**src/rtl/wb_defs.sv**
```systemverilog
// ============================================================================
// wb_defs: shared encodings for the writeback path (load sizes, slot indices).
// Rev 1.0
// ============================================================================
`default_nettype none

package wb_defs;

    localparam logic [1:0] LD_WORD = 2'b00;
    localparam logic [1:0] LD_HALF = 2'b01;
    localparam logic [1:0] LD_BYTE = 2'b10;

    localparam int SRC_ALUFLAG = 1;
    localparam int SRC_SHIFT   = 2;
    localparam int SRC_HI      = 3;
    localparam int SRC_LO      = 5;
    localparam int SRC_MDR     = 6;
    localparam int SRC_ALUOUT  = 7;

endpackage

`default_nettype wire

```
**src/rtl/load_extract.sv**
```systemverilog
// ============================================================================
// load_extract: little-endian byte/halfword extraction with sign/zero extend.
// Rev 1.0
// ============================================================================
`default_nettype none

module load_extract
    import wb_defs::*;
#(
    parameter int DATA_W = 32,
    parameter int OFF_W  = $clog2(DATA_W / 8)
) (
    input  logic [DATA_W-1:0] raw_i,
    input  logic [1:0]        size_i,
    input  logic              uns_i,
    input  logic [OFF_W-1:0]  off_i,
    output logic [DATA_W-1:0] ext_o
);

    logic [OFF_W-1:0]  w_half_off;
    logic [DATA_W-1:0] w_byte_sh;
    logic [DATA_W-1:0] w_half_sh;

    // Low offset bit is dropped for halfwords: misaligned halves read the aligned lane.
    assign w_half_off = off_i & ~OFF_W'(1);
    assign w_byte_sh  = raw_i >> {off_i, 3'b000};
    assign w_half_sh  = raw_i >> {w_half_off, 3'b000};

    always_comb begin
        ext_o = raw_i;
        case (size_i)
            LD_BYTE: ext_o = {{(DATA_W-8){~uns_i & w_byte_sh[7]}}, w_byte_sh[7:0]};
            LD_HALF: ext_o = {{(DATA_W-16){~uns_i & w_half_sh[15]}}, w_half_sh[15:0]};
            default: ext_o = raw_i;
        endcase
    end

endmodule

`default_nettype wire

```
**src/rtl/mux_wb_pipe.sv**
```systemverilog
// ============================================================================
// mux_wb_pipe: two-stage registered writeback source selector with flush,
// sub-word load extraction and a sticky illegal-select flag.
// Rev 1.0
// ============================================================================
`default_nettype none

module mux_wb_pipe
    import wb_defs::*;
#(
    parameter int DATA_W   = 32,
    parameter int N_SRC    = 9,
    parameter int SEL_W    = $clog2(N_SRC),
    parameter int FLAG_SRC = SRC_ALUFLAG,
    parameter int MDR_SRC  = SRC_MDR,
    parameter int OFF_W    = $clog2(DATA_W / 8)
) (
    input  logic                    clk,
    input  logic                    reset,
    input  logic [N_SRC*DATA_W-1:0] src_data,
    input  logic [SEL_W-1:0]        sel,
    input  logic [1:0]              ld_size,
    input  logic                    ld_unsigned,
    input  logic [OFF_W-1:0]        byte_off,
    input  logic                    req,
    input  logic                    flush,
    output logic [DATA_W-1:0]       wb_data,
    output logic                    wb_valid,
    output logic                    sel_err
);

    logic [DATA_W-1:0] w_raw;
    logic [DATA_W-1:0] w_ext;
    logic              w_accept;
    logic              w_sel_ok;
    logic              w_issue;

    logic              s1_v_q,    s1_v_d;
    logic [DATA_W-1:0] s1_raw_q,  s1_raw_d;
    logic [1:0]        s1_size_q, s1_size_d;
    logic              s1_uns_q,  s1_uns_d;
    logic [OFF_W-1:0]  s1_off_q,  s1_off_d;
    logic              s1_ext_q,  s1_ext_d;
    logic [DATA_W-1:0] wb_data_q, wb_data_d;
    logic              wb_valid_q, wb_valid_d;
    logic              sel_err_q, sel_err_d;

    // Out-of-range selects match no slot and so read as zero.
    always_comb begin
        w_raw = '0;
        for (int k = 0; k < N_SRC; k++) begin
            if ({1'b0, sel} == (SEL_W+1)'(k)) begin
                w_raw = src_data[k*DATA_W +: DATA_W];
            end
        end
        if ({1'b0, sel} == (SEL_W+1)'(FLAG_SRC)) begin
            w_raw = {{(DATA_W-1){1'b0}}, src_data[FLAG_SRC*DATA_W]};
        end
    end

    assign w_sel_ok = ({1'b0, sel} < (SEL_W+1)'(N_SRC));
    assign w_accept = req & ~flush;
    assign w_issue  = s1_v_q & ~flush;

    load_extract #(
        .DATA_W (DATA_W),
        .OFF_W  (OFF_W)
    ) u_load_extract (
        .raw_i  (s1_raw_q),
        .size_i (s1_ext_q ? s1_size_q : LD_WORD),
        .uns_i  (s1_uns_q),
        .off_i  (s1_off_q),
        .ext_o  (w_ext)
    );

    always_comb begin
        s1_v_d     = w_accept;
        s1_raw_d   = s1_raw_q;
        s1_size_d  = s1_size_q;
        s1_uns_d   = s1_uns_q;
        s1_off_d   = s1_off_q;
        s1_ext_d   = s1_ext_q;
        if (w_accept) begin
            s1_raw_d  = w_raw;
            s1_size_d = ld_size;
            s1_uns_d  = ld_unsigned;
            s1_off_d  = byte_off;
            s1_ext_d  = ({1'b0, sel} == (SEL_W+1)'(MDR_SRC));
        end
        wb_valid_d = w_issue;
        wb_data_d  = w_issue ? w_ext : wb_data_q;
        sel_err_d  = sel_err_q | (w_accept & ~w_sel_ok);
    end

    always_ff @(posedge clk) begin
        if (!reset) begin
            s1_v_q     <= 1'b0;
            s1_raw_q   <= '0;
            s1_size_q  <= LD_WORD;
            s1_uns_q   <= 1'b0;
            s1_off_q   <= '0;
            s1_ext_q   <= 1'b0;
            wb_data_q  <= '0;
            wb_valid_q <= 1'b0;
            sel_err_q  <= 1'b0;
        end else begin
            s1_v_q     <= s1_v_d;
            s1_raw_q   <= s1_raw_d;
            s1_size_q  <= s1_size_d;
            s1_uns_q   <= s1_uns_d;
            s1_off_q   <= s1_off_d;
            s1_ext_q   <= s1_ext_d;
            wb_data_q  <= wb_data_d;
            wb_valid_q <= wb_valid_d;
            sel_err_q  <= sel_err_d;
        end
    end

    assign wb_data  = wb_data_q;
    assign wb_valid = wb_valid_q;
    assign sel_err  = sel_err_q;

endmodule

`default_nettype wire

```
**config.mk**
```make
export PLATFORM = asap7
export DESIGN_NAME = mux_wb_pipe
export DESIGN_NICKNAME = d
export VERILOG_FILES = /design/src/rtl/wb_defs.sv /design/src/rtl/load_extract.sv /design/src/rtl/mux_wb_pipe.sv
export SDC_FILE = /design/constraint.sdc
export NUM_CORES = 1
export LEC_CHECK = 0
export BUFFER_PORTS_ARGS = -buffer_cell BUFx2_ASAP7_75t_R
export CORE_MARGIN = 0.5
export CORE_UTILIZATION = 42
export CORNER = TC
export CTS_BUF_LIST = BUFx4_ASAP7_75t_R BUFx8_ASAP7_75t_R
export DETAILED_ROUTE_END_ITERATION = 12
export PLACE_DENSITY_LB_ADDON = 0.12
export SETUP_SLACK_MARGIN = 2.0
export SYNTH_ARGS = -nofsm -noshare
export SYNTH_HDL_FRONTEND = slang
export SYNTH_SLANG_ARGS = --single-unit
```
**constraint.sdc**
```tcl
# times in ps, capacitances in fF
create_clock -name clk -period 320 [get_ports clk]
set_input_delay 16 -clock clk [delete_from_list [all_inputs] [get_ports clk]]
set_output_delay 16 -clock clk [all_outputs]
set_load 0.5 [all_outputs]
```
==> results of run 1 <==
## path summary, 6_finish.rpt
kind | slack [ps] | to
max reg2reg | 39 | wb_data[24]
min reg2reg | 68 | wb_data[5]
min | 4 | s1_raw_q[4]
max | 39 | wb_data[24]
## layout make-up
| type | instances | area share [%] |
|---|---|---|
| repair buffers | 340 | 24.2 |
| inverters | 64 | 2.74 |
| multi-input cells | 471 | 48.2 |
| clock buffers | 14 | 1.52 |
| flip-flops and latches | 73 | 20.5 |
| well taps | 100 | 2.81 |
## layout by cell type (no fill, tap or decap)
cell type / instances
AO21x1: 100
XNOR2x2: 1
AND4x1: 2
OR4x1: 7
BUFx8: 2
DFFHQNx1: 73
AND4x2: 2
OR2x2: 3
AND3x1: 9
NOR2x2: 2
AOI21x1: 8
OA22x2: 1
BUFx3: 12
INVx1: 61
AOI211x1: 1
NAND2x1: 25
BUFx4: 12
AO22x1: 22
INVx2: 3
AND3x2: 3
OAI22x1: 6
BUFx6f: 3
OA21x2: 90
OR3x1: 21
AO32x1: 39
AO31x2: 1
AND2x2: 35
BUFx2: 325
AO222x2: 18
OAI21x1: 8
NOR2x1: 5
AO221x1: 18
OA211x2: 44
## cell usage after synthesis (2+ instances only)
cell	n
OAI21x1	8
NOR2x1	5
BUFx2	46
AND4x2	2
BUFx3	9
INVx1	61
NAND2x1	25
OAI22x1	6
AND4x1	2
DFFHQNx1	73
AND3x2	3
OA21x2	90
OA211x2	44
AO222x2	18
INVx2	3
AO22x1	22
OR2x2	3
AO32x1	39
AND3x1	9
NOR2x2	2
OR3x1	21
AO221x1	18
OR4x1	7
BUFx6f	5
AOI21x1	8
AO21x1	100
AND2x2	35
## through the flow
step                util [%]  hold slack, ps  cell area, um^2  worst slack, ps  power (W)
finish                  56.3            3.63              104             39.3   0.000673
global route            56.3          -0.289              104             34.6   0.000691
CTS                     56.0           0.669              103             45.7   0.000671
detailed placement      54.6            47.6              101             26.0   0.000504
global placement        54.6            47.3              101             31.5   0.000503
floorplan                  -            29.0             79.2             72.4   0.000432
## worst min-delay path: cells and delay by family
kind            cells  cell delay, ps
buf+inv             1              15
compound gates      2              49
## repair_timing
item / in CTS / in global routing
gates resized for setup: 0 / 0
endpoints found under the hold margin: 12 / 8
hold buffers: 14 / 8
## flip-flops by register name (all words and copies together) (netlist names), 2 cells and up
register   count
s1_size_q      2
s1_raw_q      32
s1_off_q       2
wb_data       32
## cells by family (layout without fill, tap and decap cells)
group / Yosys count / in the layout / synth area share (%)
buf+inv: 125 / 418 / 9.89
xor+xnor: 1 / 1 / 0.203
compound gates: 356 / 356 / 50.0
flops: 73 / 73 / 26.9
simple gates: 114 / 114 / 13.0
## metal layers
layer,track usage [%],wire [um],up-vias
M4,5.94,335,179
M7,0,0,-
M5,5.05,150,0
M2,30.2,878,4093
M6,0,0,0
M1,-,-,3117
M3,27.8,1200,755
## power by group through the flow
stage	Combinational [W]	Sequential, W	Clock, W
4_1_cts	0.000199	0.000298	0.000175
3_3_place_gp	0.000194	0.000309	0
3_5_place_dp	0.000195	0.000309	0
2_1_floorplan	0.000126	0.000305	0
6_report	0.000202	0.000298	0.000173
5_1_grt	0.000210	0.000299	0.000182
==> run_results.csv, run 1 <==
group,metric,value,unit
layout,fin_nets,1260,
worst_hold_path,min_from,"src_data[196]",
yosys,synthArstFlopShare,0,%
die,die_h,14.7,um
timing,fin_tns_setup,0,ps
yosys,syn_nets,970,
worst_setup_path,worstSetupPathType,"register to register",
route,first_iter_violations,204,
yosys,synthDistinctLibCells,32,
worst_setup_path,rr_worst_depth,5,
worst_setup_path,worstSetupPathDepth,5,
die,row_count,50,
power_and_ir_drop,netSwitchingPower,0.000181,W
yosys,postSynthCellCount,669,
worst_setup_path,cp_slowest_stage_delay,88,ps
route,wl_per_cell,2.42,um
yosys,yosysSeqAreaShare,26.9,%
place,place_congestion,0.598,
power_and_ir_drop,power.density,6480,nW/um^2
place,dp_hpwl,2100,um
die,pin_count,335,
route,via_per_inst,7.67,
yosys,syn_area,79.2,um^2
cts,cts_setup_buffers,0,
layout,stdcell_count,1062,
die,core_area,184,um^2
timing,final-max-slew-violation-count,0,
worst_setup_path,cp_top_family,"compound AO/OA/AOI/OAI gates",
worst_hold_path,hp-class,"input port to register",
layout,area_growth,31.2,%
layout,num_antenna_cells,0,
cts,clk_path_buf_depth,2,
timing,setup_viol,0,
timing,rsz0062_at_grt,"false",
yosys,ys_seq_elements,73,
global_route,grt_pass1_wl,3830,um
global_route,overflow,0,
power_and_ir_drop,ir_drop,1.92,mV
timing,slew-limit-headroom,52.2,%
timing,fmax,3.56,GHz
layout,fillCellCount,1061,
layout,drive_above_1_share,57.9,%
global_route,grt_start_max_net_pins,54,
layout,ff_latch_area,21.3,um^2
global_route,grt_pass1_vias,7911,
route,vias,8144,
yosys,yosys_warnings,1,
die,die_x,14.7,um
power_and_ir_drop,pwr-share-clk,25.7,%
worst_hold_path,hold-path-cell-count,3,
timing,fin_worst_skew,3.01,ps
worst_setup_path,critical_path.most_common_cell,"AO21x1",
place,io_buffers,303,
power_and_ir_drop,power.internal,0.000492,W
worst_setup_path,startpoint_type,"register",
yosys,syn_area_per_cell,0.118,um^2
power_and_ir_drop,leakagePower,96.7,nW
cts,clock_sinks,73,
worst_setup_path,arrival,331,ps
cts,htreeDepth,3,
job,drv_cap,0,
route,wl,2570,um
route,drt_first_pass_iters,4,
yosys,yosys.area.top_type,"DFFHQNx1",
cts,cts_tree,"built",
route,post-route-drc-count,0,
power_and_ir_drop,combPwrFrac,30.0,%
run_status,status,"finished clean",
yosys,synth_top_area_share,26.9,%
worst_setup_path,critPathMaxFanout,16,
yosys,synth-main-ff-cell,"DFFHQNx1",
worst_setup_path,cpMaxStageDelayCell,"DFFHQNx1",
route,ant_nets,0,
worst_setup_path,critPathCaptureType,"register",
worst_setup_path,worstSetupStartpoint,"s1_off_q[1]",
power_and_ir_drop,power_frac_seq,44.3,%
worst_setup_path,worstPathCellList,"NAND2x1, OA21x2, AO21x1, AO21x1, OA211x2",
die,die_area,217,um^2
worst_setup_path,worstPathRequired,371,ps
timing,worst_pin_slew,153,ps
timing,fin_crit,281,ps
cts,cts.clk_slew.worst_paths,21,ps
cts,insertion_delay,62,ps
worst_setup_path,worst-path-buf-inv,0,
worst_setup_path,regToRegStartpoint,"s1_off_q[1]",
timing,timing.final.crit_share,87.7,%
cts,root_buffer,"BUFx4",
global_route,grt_usage,14.1,%
power_and_ir_drop,swShare,26.9,%
timing,hold_viol,0,
die,start_util,42.9,%
layout,multi_input_area,50.1,um^2
place,dp_cells,1026,
cts,cts_made_buffers,9,
yosys,synth_area_leaders,"DFFHQNx1 (27%), OA21x2 (12%), AO21x1 (11%)",
No activity file was read; power rests on OpenSTA's default activity.
==> run 2, diff against run 1 <==
CORE_ASPECT_RATIO = 2   (was not set)
RECOVER_POWER = 100   (was not set)
clock period = 290 ps   (was 320 ps; I/O delays follow)
==> run_results.csv, run 2 (synthesis results as in run 1) <==
group,metric,value,unit
layout,num_antenna_cells,0,
worst_setup_path,worstPathRequired,340,ps
layout,fillCellCount,1131,
worst_setup_path,worstSetupPathType,"register to register",
timing,rsz0062_at_grt,"false",
die,pin_count,335,
worst_setup_path,worstReg2RegEnd,"wb_data[7]",
worst_setup_path,critPathCaptureType,"register",
route,first_iter_violations,257,
worst_setup_path,arrival,310,ps
cts,cts_tree,"built",
global_route,overflow,0,
place,place_congestion,0.631,
layout,drive_above_1_share,58.5,%
cts,cts.clk_slew.worst_paths,15,ps
route,dr_wl_m4,272,um
timing,hold_viol,0,
global_route,grt_pass1_vias,8188,
timing,setup_ws,29.6,ps
timing,slew-limit-headroom,49.7,%
die,die_h,20.4,um
cts,root_buffer,"BUFx4",
worst_hold_path,hp-class,"input port to register",
run_status,status,"finished clean",
layout,fin_nets,1279,
route,post-route-drc-count,0,
layout,stdcell_count,1125,
worst_hold_path,worstHoldEndpoint,"s1_raw_q[4]",
cts,htreeDepth,3,
worst_hold_path,min_from,"src_data[196]",
worst_setup_path,critPathMaxFanout,6,
cts,clock_sinks,73,
layout,final_core_util,57.8,%
route,via_per_inst,7.32,
worst_hold_path,hold-path-cell-count,3,
layout,area_growth,35.2,%
global_route,grt_start_max_net_pins,43,
route,drt_first_pass_iters,4,
place,dp_cells,1082,
timing,fin_tns_setup,0,ps
worst_setup_path,rrSetupSlack,30,ps
route,wl_m2,753,um
layout,layout_common_cells,"BUFx2 (338), AO21x1 (100), OA21x2 (90), DFFHQNx1 (73), INVx1 (62)",
timing,fmax,3.84,GHz
place,pre_cts_ws,28.9,ps
die,start_util,42.7,%
timing,whs,3.50,ps
die,row_count,71,
route,ant_nets,0,
cts,insertion_delay,63,ps
die,die_x,10.7,um
worst_setup_path,startpoint_type,"register",
global_route,grt_pass1_wl,3990,um
place,dp_hpwl,2270,um
power_and_ir_drop,power.density,7420,nW/um^2
job,drv_cap,0,
power_and_ir_drop,leakagePower,99.5,nW
timing,setup_viol,0,
global_route,grt_usage,14.8,%
layout,mostFrequentLayoutCell,"BUFx2",
place,io_buffers,303,
timing,timing.final.crit_share,89.8,%
worst_setup_path,regToRegStartpoint,"s1_size_q[1]",
cts,clk_path_buf_depth,2,
route,wl,2690,um
cts,cts_made_buffers,9,
route,vias,8235,
route,wl_m3,1410,um
timing,worst_pin_slew,161,ps
timing,fin_crit,260,ps
cts,cts-resized-gates,0,
timing,fin_worst_skew,4.00,ps
die,core_area,185,um^2
route,wl_per_cell,2.39,um
die,die_area,219,um^2
power_and_ir_drop,ir_drop,3.24,mV
worst_setup_path,rr_worst_depth,6,
timing,final-max-slew-violation-count,0,
-- run 2: cell types whose count changed in the layout (fill, tap and decap cells not counted), moves of 2 or more --
cell	change
BUFx2	+13
INVx3	+2
BUFx4	-11
BUFx3	+7
BUFx8	+8
-- run 2: repair_timing --
action                    4_1_cts  5_1_grt
setup buffers                   0        0
hold buffers                   19        8
hold endpoints to repair       15        8
-- run 2: per-stage QoR --
stage	cell area, um^2	total power (W)
4_1_cts	107	0.000794
6_report	107	0.000794
3_3_place_gp	103	0.000559
2_1_floorplan	79.2	0.000476
5_1_grt	107	0.000816
3_5_place_dp	103	0.000561
-- run 2: worst max-delay path: stages (launching register included) --
cell	delay, ps
DFFHQNx1	67
INVx1	23
OR4x1	54
BUFx2	40
OA21x2	31
OAI21x1	8
OA21x2	24
-- run 2: cell type report --
class | count | area [um^2] | share of cell area, %
well taps | 142 | 4.14 | 3.87
clock inverters | 5 | 0.350 | 0.327
inverters | 64 | 2.83 | 2.64
clock buffers | 11 | 1.85 | 1.73
repair buffers | 359 | 26.6 | 24.8
multi-input cells | 471 | 50.0 | 46.7
flip-flops and latches | 73 | 21.3 | 19.9
-- run 2: worst max path at each step --
stage,depth (start not counted),start,to
final,6,s1_size_q[1],wb_data[7]
after global routing,6,s1_size_q[1],wb_data[7]
after CTS,5,s1_off_q[1],wb_data[28]
after detailed placement,7,sel[1],s1_raw_q[13]
after global placement,7,sel[1],s1_raw_q[13]
after floorplan,6,s1_size_q[1],wb_data[4]
-- run 2: layer usage --
metal	share of wire, %	global-route usage, %
M2	28	25.3
M3	52	32.8
M4	10	4.52
M5	9.0	8.26
M6	0	0.0310
M7	0.34	0.442
-- run 2: where the power goes --
| group | internal [W] | switching [W] | total [W] |
|---|---|---|---|
| clock | 0.000128 | 0.000108 | 0.000236 |
| combinational | 0.000134 | 0.0000941 | 0.000228 |
| sequential | 0.000318 | 0.0000129 | 0.000331 |
| total | 0.000579 | 0.000215 | 0.000794 |
==> run 3, diff against run 2 <==
CELL_PAD_IN_SITES_DETAIL_PLACEMENT = 0   (was not set)
CELL_PAD_IN_SITES_GLOBAL_PLACEMENT = 2   (was not set)
CORE_UTILIZATION = 27   (was 42)
==> run_results.csv, run 3 (synthesis results as in run 1) <==
group,metric,value,unit
run_status,status,"finished clean",
timing,setup_viol,0,
job,drv_cap,0,
power_and_ir_drop,pwr-share-clk,30.0,%
worst_setup_path,worstSetupPathType,"register to register",
route,dr_wl_m4,354,um
timing,worst_pin_slew,176,ps
die,core_area,289,um^2
layout,fin_nets,1266,
route,wl_m3,1670,um
layout,fillCellCount,1618,
power_and_ir_drop,power.density,7430,nW/um^2
route,post-route-drc-count,0,
cts,htreeDepth,3,
route,via_per_inst,7.03,
worst_setup_path,cp_slowest_stage_delay,68,ps
route,first_iter_violations,224,
worst_setup_path,startpoint_type,"register",
route,wl,3190,um
cts,clock_sinks,73,
cts,cts_made_buffers,9,
place,pre_cts_ws,13.8,ps
power_and_ir_drop,power.internal,0.000573,W
global_route,grt_pass1_wl,4560,um
route,ant_nets,0,
timing,fin_tns_setup,0,ps
worst_setup_path,worstPathCellList,"INVx1, OR4x1, NAND2x1, OAI22x1, OA21x2",
timing,fin_worst_skew,3.34,ps
timing,hold_viol,0,
global_route,grt_pass1_vias,7647,
timing,whs,6.38,ps
die,start_util,27.4,%
layout,area_growth,35.3,%
power_and_ir_drop,combPwrFrac,28.5,%
power_and_ir_drop,power,0.000796,W
power_and_ir_drop,power_frac_seq,41.5,%
timing,final-max-slew-violation-count,0,
layout,layout_common_cells,"BUFx2 (322), AO21x1 (100), OA21x2 (90), DFFHQNx1 (73), INVx1 (61)",
place,dp_hpwl,2660,um
cts,root_buffer,"BUFx8",
power_and_ir_drop,leakagePower,98.7,nW
cts,cts-resized-gates,0,
route,vias,8068,
global_route,overflow,0,
cts,cts_setup_buffers,0,
cts,cts.clk_slew.worst_paths,15,ps
die,pin_count,335,
timing,slew-limit-headroom,44.9,%
die,die_x,13.1,um
die,die_h,25.2,um
cts,clk_path_buf_depth,2,
global_route,grt_usage,11.7,%
timing,setup_ws,24.4,ps
timing,fin_crit,266,ps
layout,mostFrequentLayoutCell,"BUFx2",
layout,drive_above_1_share,57.8,%
route,wl_per_cell,2.78,um
cts,cts_hold_buf,12,
worst_setup_path,critPathMaxFanout,7,
global_route,grt_start_max_net_pins,40,
timing,fmax,3.76,GHz
route,wl_m2,1020,um
power_and_ir_drop,swShare,28.0,%
power_and_ir_drop,netSwitchingPower,0.000223,W
place,io_buffers,303,
worst_setup_path,critPathCaptureType,"register",
worst_hold_path,hp-class,"input port to register",
place,place_congestion,0.590,
timing,rsz0062_at_grt,"false",
worst_setup_path,arrival,317,ps
layout,num_antenna_cells,0,
cts,insertion_delay,56,ps
timing,timing.final.crit_share,91.6,%
die,die_area,331,um^2
power_and_ir_drop,ir_drop,1.96,mV
die,row_count,89,
cts,cts_tree,"built",
worst_setup_path,cpMaxStageDelayCell,"DFFHQNx1",
route,drt_first_pass_iters,4,
worst_setup_path,worstPathRequired,341,ps
==> run 3: changes by cell type in the layout (fill, tap and decap cells not counted), sizes merged <==
cell  previous run  this run
BUF            370       357
==> run 3: final timing paths <==
kind              cells after the start  slack [ps]      endpoint     startpoint
setup / recovery                      5          24   wb_data[10]   s1_size_q[1]
hold / removal                        3           6  s1_raw_q[31]  src_data[287]
setup reg to reg                      5          24   wb_data[10]   s1_size_q[1]
hold reg to reg                       2          67    wb_data[4]     wb_data[4]
==> run 3: area by class of cell <==
type                       count  area (um^2)  share of cell area [%]
tap                          178         5.19                    4.85
clock inverter                 5        0.379                   0.354
inverter                      64         2.84                    2.65
timing repair buffer         346         25.7                    24.0
clock buffer                  11         1.78                    1.66
sequential                    73         21.3                    19.9
multi-input combinational    471         50.0                    46.6
==> run 3: through the flow <==
step	instance area (um^2)	utilization (%)	std cells
6_report	107	37.0	1148
5_1_grt	107	37.0	1148
4_1_cts	107	37.1	1147
3_5_place_dp	104	36.0	1119
3_3_place_gp	104	36.0	1119
2_1_floorplan	79.2	-	669
==> run 3: power groups by stage <==
| stage | Sequential (W) | Clock, W | Combinational [W] |
|---|---|---|---|
| final | 0.000330 | 0.000239 | 0.000227 |
| after global routing | 0.000330 | 0.000253 | 0.000238 |
| after CTS | 0.000330 | 0.000243 | 0.000229 |
| after detailed placement | 0.000340 | 0 | 0.000226 |
| after global placement | 0.000340 | 0 | 0.000225 |
| after floorplan | 0.000337 | 0 | 0.000139 |
==> run 3: per-layer routing <==
| layer | share of wire (%) | GRT usage, % | up-vias |
|---|---|---|---|
| M2 | 32 | 21.1 | 4182 |
| M7 | 0 | 0 | - |
| M3 | 52 | 25.7 | 611 |
| M1 | - | - | 3131 |
| M4 | 11 | 5.98 | 144 |
| M5 | 4.5 | 3.86 | 0 |
| M6 | 0 | 0 | 0 |
==> run 3: critical path: cells and delay by family, from the launching register on <==
| family | cells | cell delay (ps) |
|---|---|---|
| and+or+nand+nor | 2 | 114 |
| DFF | 1 | 68 |
| AOI/OAI and AO/OA | 2 | 52 |
| buffers and inverters | 1 | 23 |
